--- config.mk ---
export PLATFORM = asap7
export DESIGN_NAME = data_bus_dispatcher
export DESIGN_NICKNAME = d
export VERILOG_FILES = /design/src/rtl/data_bus_pkg.sv /design/src/rtl/next_unit_finder.sv /design/src/rtl/data_bus_dispatcher.sv
export SDC_FILE = /design/constraint.sdc
export NUM_CORES = 1
export LEC_CHECK = 0
export ABC_AREA = 1
export BUFFER_PORTS_ARGS = -buffer_cell BUFx3_ASAP7_75t_R
export CAP_MARGIN = 20
export CORE_MARGIN = 1
export CORE_UTILIZATION = 57
export CORNER = WC
export DETAILED_ROUTE_END_ITERATION = 12
export PLACE_DENSITY = 0.82
export REMOVE_ABC_BUFFERS = 1
export SYNTH_ARGS = -nofsm -noshare
export SYNTH_HDL_FRONTEND = slang
export SYNTH_SLANG_ARGS = --single-unit
--- constraint.sdc ---
# times in ps, capacitances in fF
create_clock -name sys_clk -period 730 [get_ports sys_clk]
set_input_delay 73 -clock sys_clk [delete_from_list [all_inputs] [get_ports sys_clk]]
set_output_delay 73 -clock sys_clk [all_outputs]
set_load 2 [all_outputs]
--- src/rtl/data_bus_pkg.sv ---
// rtl/data_bus_pkg.sv - shared state encoding and index-width helper for the data bus dispatcher
package data_bus_pkg;

    typedef enum logic {
        IDLE = 1'b0,
        SEND = 1'b1
    } state_e;

    // Index registers are never narrower than one bit, even for a single unit.
    function automatic int idx_width(input int n);
        return (n > 1) ? $clog2(n) : 1;
    endfunction

endpackage

--- src/rtl/next_unit_finder.sv ---
// rtl/next_unit_finder.sv - priority encoder returning the lowest enabled unit index above a base
//
// Ports:
//   mask_i      per-unit enable
//   base_i      search starts above this index (at it when inclusive_i is 1)
//   inclusive_i 1: base_i itself is a candidate (first-unit search); 0: strictly above (advance)
//   idx_o       lowest enabled candidate index, 0 when none
//   none_o      no enabled candidate remains
module next_unit_finder
    import data_bus_pkg::*;
#(
    parameter int UNIT_NUM = 3,
    parameter int IDX_W    = idx_width(UNIT_NUM)
) (
    input  logic [UNIT_NUM-1:0] mask_i,
    input  logic [IDX_W-1:0]    base_i,
    input  logic                inclusive_i,
    output logic [IDX_W-1:0]    idx_o,
    output logic                none_o
);

    // Scanning downward lets the lowest matching index win the final assignment.
    always_comb begin
        idx_o  = '0;
        none_o = 1'b1;
        for (int j = UNIT_NUM - 1; j >= 0; j--) begin
            if (mask_i[j] && ((j > int'(base_i)) || (inclusive_i && (j == int'(base_i))))) begin
                idx_o  = IDX_W'(j);
                none_o = 1'b0;
            end
        end
    end

endmodule

--- src/rtl/data_bus_dispatcher.sv ---
// rtl/data_bus_dispatcher.sv - splits a wide word into units emitted one per handshake, lowest unit first
//
// Optional feature: DISPATCHER_SKIP_MASK_EN adds in_mask_i; units whose mask bit is 0 are skipped.
//
// Ports:
//   sys_clk, rstn           clock, asynchronous active-low reset
//   port_in_i/in_valid_i    wide word input, accepted when in_ready_o is 1
//   in_ready_o              registered; 1 only while idle
//   in_mask_i               per-unit emit enable (DISPATCHER_SKIP_MASK_EN only)
//   unit_o/unit_sel_o       current unit data and its one-hot position
//   unit_valid_o            unit outputs valid
//   unit_ready_i            downstream accepts the current unit
//   unit_last_o             current unit is the final emitted unit of the word
//   word_done_o             one-cycle pulse after the final unit handshake (or an empty-mask accept)
module data_bus_dispatcher
    import data_bus_pkg::*;
#(
    parameter int UNIT_NUM   = 3,
    parameter int UNIT_WIDTH = 4
) (
    input  logic                           sys_clk,
    input  logic                           rstn,
    input  logic [UNIT_NUM*UNIT_WIDTH-1:0] port_in_i,
    input  logic                           in_valid_i,
    output logic                           in_ready_o,
`ifdef DISPATCHER_SKIP_MASK_EN
    input  logic [UNIT_NUM-1:0]            in_mask_i,
`endif
    output logic [UNIT_WIDTH-1:0]          unit_o,
    output logic [UNIT_NUM-1:0]            unit_sel_o,
    output logic                           unit_valid_o,
    input  logic                           unit_ready_i,
    output logic                           unit_last_o,
    output logic                           word_done_o
);

    localparam int IDX_W = idx_width(UNIT_NUM);

    state_e                         state_q, state_d;
    logic [IDX_W-1:0]               idx_q, idx_d;
    logic [UNIT_NUM*UNIT_WIDTH-1:0] word_q, word_d;
    logic [UNIT_NUM-1:0]            mask_q, mask_d;
    logic                           in_ready_q, in_ready_d;
    logic                           done_q, done_d;

    logic [UNIT_NUM-1:0]            mask_in;
    logic [IDX_W-1:0]               first_idx, adv_idx;
    logic                           first_none, adv_none;

`ifdef DISPATCHER_SKIP_MASK_EN
    assign mask_in = in_mask_i;
`else
    assign mask_in = '1;
`endif

    // First enabled unit of the incoming word, searched from index 0 inclusive.
    next_unit_finder #(
        .UNIT_NUM (UNIT_NUM),
        .IDX_W    (IDX_W)
    ) u_first_finder (
        .mask_i      (mask_in),
        .base_i      ('0),
        .inclusive_i (1'b1),
        .idx_o       (first_idx),
        .none_o      (first_none)
    );

    // Next enabled unit after the current one; none_o marks the current unit as last.
    next_unit_finder #(
        .UNIT_NUM (UNIT_NUM),
        .IDX_W    (IDX_W)
    ) u_adv_finder (
        .mask_i      (mask_q),
        .base_i      (idx_q),
        .inclusive_i (1'b0),
        .idx_o       (adv_idx),
        .none_o      (adv_none)
    );

    always_comb begin
        state_d = state_q;
        idx_d   = idx_q;
        word_d  = word_q;
        mask_d  = mask_q;
        done_d  = 1'b0;
        case (state_q)
            IDLE: begin
                if (in_valid_i && in_ready_q) begin
                    word_d = port_in_i;
                    mask_d = mask_in;
                    if (first_none) begin
                        // Nothing to emit: the word completes immediately.
                        done_d = 1'b1;
                    end else begin
                        idx_d   = first_idx;
                        state_d = SEND;
                    end
                end
            end
            SEND: begin
                if (unit_ready_i) begin
                    if (adv_none) begin
                        state_d = IDLE;
                        done_d  = 1'b1;
                    end else begin
                        idx_d = adv_idx;
                    end
                end
            end
            default: state_d = IDLE;
        endcase
        // Registered copy of "will be idle" so in_ready_o has no input-to-output path
        // and stays low until the first edge after reset release.
        in_ready_d = (state_d == IDLE);
    end

    always_ff @(posedge sys_clk or negedge rstn) begin
        if (!rstn) begin
            state_q    <= IDLE;
            idx_q      <= '0;
            word_q     <= '0;
            mask_q     <= '0;
            in_ready_q <= 1'b0;
            done_q     <= 1'b0;
        end else begin
            state_q    <= state_d;
            idx_q      <= idx_d;
            word_q     <= word_d;
            mask_q     <= mask_d;
            in_ready_q <= in_ready_d;
            done_q     <= done_d;
        end
    end

    // Unit outputs are decoded from registered state only, so they hold while unit_ready_i is low.
    always_comb begin
        unit_o     = '0;
        unit_sel_o = '0;
        if (state_q == SEND) begin
            for (int j = 0; j < UNIT_NUM; j++) begin
                if (idx_q == IDX_W'(j)) begin
                    unit_o        = word_q[j*UNIT_WIDTH +: UNIT_WIDTH];
                    unit_sel_o[j] = 1'b1;
                end
            end
        end
    end

    assign unit_valid_o = (state_q == SEND);
    assign unit_last_o  = (state_q == SEND) && adv_none;
    assign in_ready_o   = in_ready_q;
    assign word_done_o  = done_q;

endmodule

-- After elaboration in Yosys (flattened, before gate mapping)
Index checks and enable logic that the tools add are counted.
- $lt $le $gt $ge: 2
- equality and inequality tests: 5
- multiplexer cells: 23
- bitwise logic cells: 2
- reductions and logical operators: 7
- operators with widths (operator ; number):
    4-bit 2-to-1 mux ; 4
    1-bit 2-to-1 mux ; 10
    2-bit 2-to-1 mux ; 5
    2-bit inequality test (second input constant) ; 3
    1-bit logical AND ; 4
    1-bit one-hot mux with 2 select lines ; 2
    2-bit one-hot mux with 2 select lines ; 1
    3-bit 2-to-1 mux ; 1
    3-bit AND reduction ; 1
    2-bit by 1-bit equality test with 1-bit output (second input constant) ; 1
    2-bit equality test (second input constant) ; 1
    1-bit by 2-bit greater-than comparator with 1-bit output (first input constant) ; 1
    2-bit greater-than comparator (first input constant) ; 1
    2-bit logical NOT ; 1
    1-bit NOT ; 2
    2-bit AND reduction ; 1
- register bits: 18
- word-level logic and storage cells: 45

-- Longest topological paths before layout
Gate-level depths: netlist of the first run.
- word-level depth: 8
- gate-level depth with buffers: 5
- depth with buffers taken out: 5

-- By module
Synthesis of the first run repeated with hierarchy kept, for this count alone.
- cell total of the unflattened synthesis: 147
- area total of the unflattened synthesis: 18.677 um^2
- by module, submodules not included (module ; instances ; cells each ; area an instance (um^2)):
    data_bus_dispatcher ; 1 ; 111 ; 15.003
    next_unit_finder ; 2 ; 18 ; 1.837

-- Worst setup path before layout of the first run
No wires, ideal clock.
- path kind: register -> output
- start point: register idx_q[1]
- end point: output unit_o[1]
- data arrival time: 266.8 ps
- data required time: 657.0 ps
- path slack: 390.2 ps
- cell stages (with the launch flop): 5
- path buffers: 0
- path through: DFFASRHQNx1 -> INVx2 -> NAND2x1 -> OR3x1 -> NAND2x1
- word-level cells in the longest chain between the ends: 5
- elaborated cells between the ends (all ways): 7
- ends and longest elaborated chain (what ; line ; source):
    start: declaration ; data_bus_dispatcher.sv:40 ; logic [IDX_W-1:0] idx_q, idx_d;
    start signal: assignment ; data_bus_dispatcher.sv:127 ; idx_q <= idx_d;
    2-bit logical NOT ; data_bus_dispatcher.sv:141 ; if (idx_q == IDX_W'(j)) begin
    4-bit 2-to-1 mux (2 in series) ; data_bus_dispatcher.sv:141 ;
    4-bit 2-to-1 mux * ; data_bus_dispatcher.sv:141 ;
    4-bit 2-to-1 mux * ; data_bus_dispatcher.sv:139 ; if (state_q == SEND) begin
    end: declaration ; data_bus_dispatcher.sv:29 ; output logic [UNIT_WIDTH-1:0] unit_o,
Every way passes the cells marked *; elsewhere a longest branch is shown, timed or not.

-- Worst setup path in the final report of the first run
- start point: register idx_q[1]
- end point: output unit_o[2]
Same word-level chain as after synthesis.

==> run summary, run 1 <==
Vias per Instance -> 5.26
CP Data Arrival Time -> 394 ps
Hold Crit Class -> in2async
First-pass GRT wire length -> 396 um
Yosys top cell area share -> 46.5%
Final ANT Viol Nets -> 0
Period utilization -> 64.0%
Wire per inst -> 1.27 um
Port bufs -> 26
PostCTS Resize Cnt -> 0
Clock Path Buffers -> 2
CTS tree -> done
Postcts setup bufs -> 0
Worst Setup End Kind -> output pin
Hpwl dp -> 188 um
M2 WL -> 79 um
FP Rows -> 18
Commonest non-fill, non-tap cells in the layout -> BUFx3 (26), NAND2x1 (24), NOR2x1 (19)
Synthesis-to-finish area growth -> 27.9%
Synth warn -> 1
Yosys reg bits -> 18
Async S/R FF share, synth -> 100%
Worst EP required -> 657 ps
DR top layer -> M5
DRC Markers -> 0
Critical R2R Launch -> unit_valid_o$_DFF_PN0_
Clk_skew -> 6.23 ps
Fin nets -> 163
Setup TNS Final -> 0 ps
Die W -> 7.08 um
Placer Congestion -> 0.487
Setup CP Type -> reg2out
Worst-path cell chain -> INVx2, NAND2x1, NOR2x1, NOR2x1, AOI21x1, BUFx3
Post-Layout Cell Count -> 182
Synth top area cells -> DFFASRHQNx1 (46%), NAND2x1 (14%), NOR2x1 (11%)
M4 WL -> 21 um
Syn Inst Count -> 101
Fill count -> 126
Io pins -> 27
Core ar. -> 24.4 um^2
Worst-path clk slew -> 47 ps
Fin. Hold Viols -> 0
Power density over cell area -> 7040 nW/um^2
Fraction of layout cells with a size suffix above 1 -> 34.9%
Netlist Area Pre-Place -> 14.7 um^2
Setup crit start -> idx_q[1]$_DFFE_PN0P_
Largest family of logic cells by synthesized area -> simple AND/OR/NAND/NOR gates
TritonRoute pass-1 iters -> 2
Slowest cell delay on critical path -> 124 ps
Final WL -> 231 um
Compound-Gate Fraction of Synth Area -> 14.1%
Leakage -> 173 nW
Placed Cells -> 177
Htree depth -> 1
Wire length on M3 -> 116 um
Simple-gate share of the synthesized area -> 32.8%
Hold_buf cts -> 0
Post-synthesis sequential area ratio -> 46.5%
Worst path most repeated cell -> NOR2x1
Clk root buf -> BUFx2
Clk sinks -> 18
Vias in the first global route -> 967
XOR/XNOR share of the synthesized area -> 0%
Status -> finished clean
Largest net degree at the start of global routing -> 29
Max_cap viols -> 0
Diode count -> 0
Slew headroom -> 30.6%
Max FO, Critical Path -> 5
Final Slew Violations -> 0
Post-synth top area cell -> DFFASRHQNx1
Remaining Overflow, GRT -> 0
Tmin final -> 467 ps
Overall routing resource usage -> 6.12%
Worst Setup Slack, final -> 263 ps
Synth unique cells -> 17
Startpoint Class -> register
Die height -> 7.08 um
Worst vdd ir -> 3.07 mV
CTS Buf Count -> 3
Via Count -> 957
Most common cell after layout, fill and taps aside -> BUFx3
Drt initial violations -> 12
Initial Util -> 60.2%
Setup violations, final -> 0
Slew @ Worst Pin -> 222 ps
Crit-path slowest cell -> DFFASRHQNx1
Clock latency on the worst-skew pair -> 65 ps
Adder-Cell Fraction of Synth Area -> 0%
Peak Freq -> 2140 MHz
Post-Syn Area per Cell -> 0.145 um^2
RSZ-0062 raised after global routing -> false
Synth Flop Type -> DFFASRHQNx1
Die area -> 50.1 um^2
Pre-CTS setup slack -> 287 ps
## sequential cells by signal, indices dropped and copies added (netlist names)
signal        cells
word_q           12
idx_q             2
in_ready_o        1
mask_q            1
unit_valid_o      1
word_done_o       1
## through the flow
step,power [mW],instance area (um^2),utilization [%],hold slack (ps)
6_report,0.132,18.8,76.9,23.1
3_3_place_gp,0.119,18.3,75.0,83.9
5_1_grt,0.138,18.8,76.9,23.5
3_5_place_dp,0.120,18.3,75.0,83.6
2_1_floorplan,0.100,15.0,-,44.8
4_1_cts,0.133,18.7,76.6,0.533
## worst paths after layout
check / endpoint / slack (ps) / cells after the start
setup / recovery: unit_o[2] / 263 / 6
hold / removal: word_q[4]$_DFFE_PN0P_ / 23 / 2
setup reg to reg: idx_q[0]$_DFFE_PN0P_ / 281 / 4
hold reg to reg: mask_q[0]$_DFFE_PN0P_ / 101 / 1
max in group asynchronous: word_q[11]$_DFFE_PN0P_ / 675 / 2
min in group sys_clk: word_q[0]$_DFFE_PN0P_ / 32 / 2
## logic make-up (layout without fill, tap and decap cells)
logic type,Yosys count,after routing
AND/OR/NAND/NOR,51,51
buffers and inverters,12,40
other,1,18
AO/OA/AOI/OAI,19,19
flip-flops,18,18
## synthesized netlist by cell type, types with 2 or more instances
| cell type | count |
|---|---|
| DFFASRHQNx1 | 18 |
| BUFx6f | 3 |
| NAND2x1 | 24 |
| NOR2x1 | 19 |
| AOI21x1 | 2 |
| OAI21x1 | 4 |
| INVx1 | 4 |
| INVx3 | 2 |
| OR3x1 | 4 |
| INVx2 | 3 |
| OA21x2 | 12 |
## critical path: cells and delay by family, from the launching register on
family	cells	cell delay [ps]
buffers and inverters	2	80
AND/OR/NAND/NOR	3	109
flip-flops	1	124
AO/OA/AOI/OAI	1	16
## routing by layer
layer  global-route usage, %  up-vias
M7                         0        -
M5                      2.39        0
M1                         -      387
M3                      12.7       47
M2                      12.2      503
M6                         0        0
M4                      2.67       20
## where the power goes
part	leakage (nW)	internal, mW	switching, mW
combinational	119	0.0345	0.0352
clock	6.13	0.00690	0.00670
sequential	47.3	0.0371	0.0117
total	173	0.0786	0.0535
## final cells by class
cell class / instances / area (um^2) / area share [%]
clock buffer: 4 / 0.394 / 2.10
inverter: 9 / 0.496 / 2.64
multi-input combinational: 70 / 6.88 / 36.6
sequential: 18 / 6.82 / 36.3
tap: 36 / 1.05 / 5.59
tie: 18 / 0.787 / 4.19
timing repair buffer: 27 / 2.35 / 12.5
Power figures use the tool's default switching activity.
==> inputs of run 2 (changes only) <==
CORE_UTILIZATION = 48   (was 57)
PLACE_DENSITY = 0.73   (was 0.82)
clock period = 410 ps   (was 730 ps; I/O delays follow)
==> run summary, run 2 (synthesis results as in run 1) <==
Worst Setup End Kind -> output pin (unchanged)
Peak Freq -> 2530 MHz
Slew @ Worst Pin -> 118 ps (was 222 ps)
RSZ-0062 raised after global routing -> false (unchanged)
Clk_skew -> 5.84 ps (was 6.23 ps)
Remaining Overflow, GRT -> 0 (unchanged)
Wire length on M3 -> 138 um (was 116 um)
Top Registers -> word_q (12), idx_q (2) (unchanged)
Most common cell after layout, fill and taps aside -> BUFx3 (unchanged)
TritonRoute pass-1 iters -> 3 (was 2)
Placed Cells -> 183 (was 177)
FP Rows -> 20 (was 18)
Commonest non-fill, non-tap cells in the layout -> BUFx3 (27), BUFx2 (23), NAND2x1 (22) (was BUFx3 (26), NAND2x1 (24), NOR2x1 (19))
Clock Path Buffers -> 2 (unchanged)
Register with the most flip-flops -> word_q (unchanged)
Hold Crit Class -> in2reg (was in2async)
Fin. Hold Viols -> 0 (unchanged)
Core ar. -> 29.5 um^2 (was 24.4 um^2)
Post-Layout Cell Count -> 208 (was 182)
CP Data Arrival Time -> 355 ps (was 394 ps)
CTS tree -> done (unchanged)
Setup CP Type -> reg2out (unchanged)
Largest net degree at the start of global routing -> 19 (was 29)
Port bufs -> 26 (unchanged)
Slew headroom -> 63.1% (was 30.6%)
Cell count of the worst reg-to-reg path -> 6 (was 4)
Leakage -> 201 nW (was 173 nW)
Overall routing resource usage -> 5.78% (was 6.12%)
Tmin final -> 396 ps
Final hold slack -> 16.4 ps (was 23.1 ps)
Final WL -> 260 um (was 231 um)
CTS Buf Count -> 3 (unchanged)
Wire per inst -> 1.25 um (was 1.27 um)
Worst-path clk slew -> 45 ps (was 47 ps)
Die height -> 7.53 um (was 7.08 um)
Via Count -> 1,045 (was 957)
Worst EP required -> 369 ps (was 657 ps)
Setup violations, final -> 0 (unchanged)
Clk sinks -> 18 (unchanged)
Vias per Instance -> 5.02 (was 5.26)
Vias in the first global route -> 1,015 (was 967)
Die area -> 56.7 um^2 (was 50.1 um^2)
Startpoint Class -> register (unchanged)
Fin nets -> 186 (was 163)
Slowest cell delay on critical path -> 118 ps (was 124 ps)
Initial Util -> 49.9% (was 60.2%)
Worst-path cell chain -> BUFx6f, NAND2x2, NOR2x1, OAI21x1, NAND2x1, BUFx3 (was INVx2, NAND2x1, NOR2x1, NOR2x1, AOI21x1, BUFx3)
Fraction of layout cells with a size suffix above 1 -> 44.6% (was 34.9%)
Hold depth -> 3
Status -> finished clean (unchanged)
Clk root buf -> BUFx2 (unchanged)
Htree depth -> 1 (unchanged)
M4 WL -> 18 um (was 21 um)
Placer Congestion -> 0.472 (was 0.487)
Max_cap viols -> 0 (unchanged)
Clock latency on the worst-skew pair -> 65 ps (about the same)
Worst vdd ir -> 7.42 mV (was 3.07 mV)
Period utilization -> 96.5%
Die W -> 7.53 um (was 7.08 um)
M2 WL -> 88 um (was 79 um)
Max FO, Critical Path -> 6 (was 5)
Final Slew Violations -> 0 (unchanged)
First-pass GRT wire length -> 426 um (was 396 um)
Power density over cell area -> 11,900 nW/um^2 (was 7040 nW/um^2)
Diode count -> 0 (unchanged)
Final ANT Viol Nets -> 0 (unchanged)
Number of flip-flops under the largest register name -> 12 (unchanged)
Hpwl dp -> 192 um (was 188 um)
Drt initial violations -> 23 (was 12)
Crit-path slowest cell -> DFFASRHQNx1 (unchanged)
DRC Markers -> 0 (unchanged)
Io pins -> 27 (unchanged)
Synthesis-to-finish area growth -> 41.3% (was 27.9%)
run 2: final cells by class:
cell class / count / area, um^2
inverters: 9 / 0.496
well taps: 40 / 1.17
multi-input cells: 70 / 7.00
clock buffers: 3 / 0.219
repair buffers: 50 / 4.26
tie cells: 18 / 0.787
fillers: 168 / 8.70
flip-flops and latches: 18 / 6.82
run 2: worst paths after layout:
path                                   startpoint                     to  slack [ps]
setup / recovery             idx_q[1]$_DFFE_PN0P_              unit_o[1]          14
hold / removal                       unit_ready_i  word_done_o$_DFF_PN0_          16
setup reg to reg           unit_valid_o$_DFF_PN0_   idx_q[1]$_DFFE_PN0P_          70
hold reg to reg             word_q[9]$_DFFE_PN0P_  word_q[9]$_DFFE_PN0P_         103
max in group asynchronous                    rstn  word_q[5]$_DFFE_PN0P_         348
min in group asynchronous                    rstn   idx_q[1]$_DFFE_PN0P_          25
run 2: stage by stage:
step	utilization [%]	area [um^2]	total power [mW]	TNS [ps]	setup WS, ps
after CTS	68.5	20.2	0.242	0	7.93
after global routing	70.4	20.7	0.256	0	0.0398
after floorplan	-	15.0	0.178	-1.32	-1.32
final	70.4	20.7	0.246	0	14.2
after global placement	63.3	18.6	0.213	0	58.4
after detailed placement	63.3	18.6	0.215	0	55.9
run 2: report_power, final:
| part | leakage, nW | switching (mW) | total, mW | internal, mW |
|---|---|---|---|---|
| sequential | 47.3 | 0.0139 | 0.0801 | 0.0662 |
| combinational | 150 | 0.0751 | 0.149 | 0.0738 |
| clock | 2.83 | 0.0114 | 0.0173 | 0.00592 |
| total | 201 | 0.100 | 0.246 | 0.146 |
run 2: per-layer routing:
| layer | global-route usage, % | vias up | share of wire, % |
|---|---|---|---|
| M1 | - | 432 | - |
| M2 | 11.5 | 543 | 34 |
| M3 | 12.0 | 52 | 53 |
| M4 | 1.87 | 18 | 6.9 |
| M5 | 3.01 | 0 | 5.8 |
| M6 | 0 | 0 | 0 |
| M7 | 0 | - | 0 |
run 2: worst max-delay path: cells and delay by family, from the launching register on:
| family | cells | cell delay (ps) |
|---|---|---|
| simple gates | 3 | 74 |
| flops | 1 | 118 |
| buf+inv | 2 | 72 |
| compound gates | 1 | 24 |
run 2: repair_timing:
action	CTS	global route
hold buffers	11	3
setup buffers	3	5
endpoints found under the setup margin	4	4
gates resized for setup	3	0
endpoints found under the hold margin	27	3
pin swaps	0	4
==> inputs of run 3 (changes only) <==
clock period = 360 ps   (was 410 ps; I/O delays follow)
==> run summary, run 3 (synthesis results as in run 1) <==
Status -> complete, but fails checks (was finished clean)
Period utilization -> 105%
Drt initial violations -> 4 (was 23)
Top delay family on crit path -> flip-flops (unchanged)
Clock latency on the worst-skew pair -> 65 ps (about the same)
Final WL -> 267 um (was 260 um)
Final ANT Viol Nets -> 0 (unchanged)
Clk_skew -> 5.32 ps (was 5.84 ps)
FP Rows -> 20 (unchanged)
Cell internal pwr -> 167 uW (was 146 uW)
Power density over cell area -> 13,500 nW/um^2 (was 11,900 nW/um^2)
Hold depth -> 3 (unchanged)
Commonest non-fill, non-tap cells in the layout -> BUFx3 (30), BUFx2 (22), NAND2x1 (21) (was BUFx3 (27), BUFx2 (23), NAND2x1 (22))
Port bufs -> 26 (unchanged)
Slew headroom -> 61.5% (was 63.1%)
DRC Markers -> 0 (unchanged)
Placed Cells -> 184 (was 183)
Setup CP Type -> reg2out (unchanged)
Hold Crit Class -> in2reg (unchanged)
Hpwl dp -> 200 um (was 192 um)
Gr busiest metal -> M3 (unchanged)
Tmin final -> 379 ps
GRT M3 Usage -> 13.1% (was 12.0%)
Remaining Overflow, GRT -> 0 (unchanged)
Clk root buf -> BUFx2 (unchanged)
Worst vdd ir -> 8.21 mV (was 7.42 mV)
M2 Use GR -> 11.9% (was 11.5%)
Setup TNS Final -> -89.3 ps (was 0 ps)
Diode count -> 0 (unchanged)
Worst Setup End Kind -> output pin (unchanged)
TritonRoute pass-1 iters -> 2 (was 3)
Slowest cell delay on critical path -> 107 ps (was 118 ps)
Initial Util -> 49.9% (unchanged)
Violated checks -> setup timing
Worst Setup Slack, final -> -19.3 ps (was 14.2 ps)
Post-Layout Cell Count -> 209 (was 208)
Largest net degree at the start of global routing -> 19 (unchanged)
Die height -> 7.53 um (unchanged)
Startpoint Class -> register (unchanged)
Worst EP required -> 324 ps (was 369 ps)
Leakage -> 204 nW (was 201 nW)
Crit-path slowest cell -> DFFASRHQNx1 (unchanged)
Tot Pwr -> 283 uW (was 246 uW)
Final instance area -> 20.9 um^2 (was 20.7 um^2)
Slew @ Worst Pin -> 123 ps (was 118 ps)
Vias per Instance -> 5.05 (was 5.02)
Most common cell after layout, fill and taps aside -> BUFx3 (unchanged)
Layout Utilization -> 71.0% (was 70.4%)
Worst R2R Setup Slack -> 39 ps (was 70 ps)
Post-DP Area -> 18.7 um^2 (was 18.6 um^2)
Hold EP -> word_done_o$_DFF_PN0_ (unchanged)
Clk sinks -> 18 (unchanged)
Clock share of power -> 7.1% (was 7.0%)
Fin. Hold Viols -> 0 (unchanged)
Number of flip-flops under the largest register name -> 12 (unchanged)
Via Count -> 1,056 (was 1,045)
CP Data Arrival Time -> 343 ps (was 355 ps)
RSZ-0062 raised after global routing -> true (was false)
Final Slew Violations -> 0 (unchanged)
Worst-path clk slew -> 46 ps (was 45 ps)
Htree depth -> 1 (unchanged)
Top Registers -> word_q (12), idx_q (2) (unchanged)
Logic pwr share -> 61.1% (was 60.5%)
Synthesis-to-finish area growth -> 42.4% (was 41.3%)
Sw Pwr -> 116 uW (was 100 uW)
Vias in the first global route -> 1,089 (was 1,015)
Overall routing resource usage -> 6.19% (was 5.78%)
Fin nets -> 187 (was 186)
Fraction of layout cells with a size suffix above 1 -> 46.2% (was 44.6%)
Max_cap viols -> 0 (unchanged)
Critical R2R Launch -> unit_valid_o$_DFF_PN0_ (unchanged)
Cell count of the worst reg-to-reg path -> 6 (unchanged)
Reg2reg end -> idx_q[1]$_DFFE_PN0P_ (unchanged)
Sw Share -> 40.9% (was 40.7%)
Die W -> 7.53 um (unchanged)
Wire per inst -> 1.28 um (was 1.25 um)
First-pass GRT wire length -> 456 um (was 426 um)
Hold Crit Start -> unit_ready_i (unchanged)
Register with the most flip-flops -> word_q (unchanged)
Reg power frac -> 31.7% (was 32.5%)
Max FO, Critical Path -> 5 (was 6)
Io pins -> 27 (unchanged)
CTS Buf Count -> 3 (unchanged)
Setup violations, final -> 5 (was 0)
Core ar. -> 29.5 um^2 (unchanged)
Buffers & Inverters on Critical Path -> 2 (unchanged)
Peak Freq -> 2640 MHz
Placer Congestion -> 0.463 (was 0.472)
CTS tree -> done (unchanged)
Worst-path cell chain -> BUFx3, NAND2x2, NOR2x1, NOR2x1, AOI21x1, BUFx3 (was BUFx6f, NAND2x2, NOR2x1, OAI21x1, NAND2x1, BUFx3)
Clock Path Buffers -> 2 (unchanged)
Die area -> 56.7 um^2 (unchanged)
M4 Usage GRT -> 2.01% (was 1.87%)
## run 3: changes by cell type in the layout (fill, tap and decap cells not counted)
cell / delta
BUFx3: +3
BUFx2: -1
BUFx6f: -1
NAND2x1: -1
NAND2x2: +1
NOR2x1: -1
NOR2x2: +1
## run 3: tightest hold or removal path: stages
cell and delay, ps:
BUFx3 23, NAND2x1 25, NOR2x1 22
## run 3: power groups by stage
| stage | Sequential [mW] | Combinational [mW] | Clock [mW] |
|---|---|---|---|
| detailed placement | 0.0953 | 0.151 | 0 |
| global placement | 0.0949 | 0.149 | 0 |
| CTS | 0.0900 | 0.169 | 0.0204 |
| global route | 0.0913 | 0.181 | 0.0214 |
| finish | 0.0897 | 0.173 | 0.0201 |
| floorplan | 0.0979 | 0.105 | 0 |
## run 3: cell type report
cell class / count / area (um^2)
Sequential cell: 18 / 6.82
Inverter: 9 / 0.496
Clock buffer: 3 / 0.219
Tie cell: 18 / 0.787
Tap cell: 40 / 1.17
Multi-Input combinational cell: 70 / 7.12
Fill cell: 170 / 8.54
Timing Repair Buffer: 51 / 4.30
## run 3: per-stage QoR
step,worst slack [ps],hold slack [ps]
floorplan,-51.3,7.75
global placement,23.1,47.3
detailed placement,19.7,48.1
CTS,-23.3,12.2
global route,-34.5,13.8
finish,-19.3,11.5
## run 3: layer usage
layer	wire (um)	vias to the layer above	part of all wire, %
M7	0	-	0
M6	0	0	0
M5	16	0	6.0
M4	16	21	6.0
M3	136	45	51
M2	97	556	36
M1	-	434	-
## run 3: timing repair
item	CTS	global route
gates resized for setup	3	3
hold buffers	14	0
pin swaps	6	1
hold endpoints to repair	30	0
setup endpoints to repair	8	5
setup buffers	6	2
## run 3: how the worst max path moves through the flow
stage / slack [ps] / end / start / cells past startpoint
global placement: 23 / idx_q[1]$_DFFE_PN0P_ / unit_valid_o$_DFF_PN0_ / 6
finish: -19 / unit_o[3] / idx_q[1]$_DFFE_PN0P_ / 6
floorplan: -51 / idx_q[0]$_DFFE_PN0P_ / unit_valid_o$_DFF_PN0_ / 4
global route: -35 / unit_o[3] / idx_q[1]$_DFFE_PN0P_ / 6
CTS: -23 / unit_o[3] / idx_q[1]$_DFFE_PN0P_ / 6
detailed placement: 20 / unit_o[3] / idx_q[1]$_DFFE_PN0P_ / 6
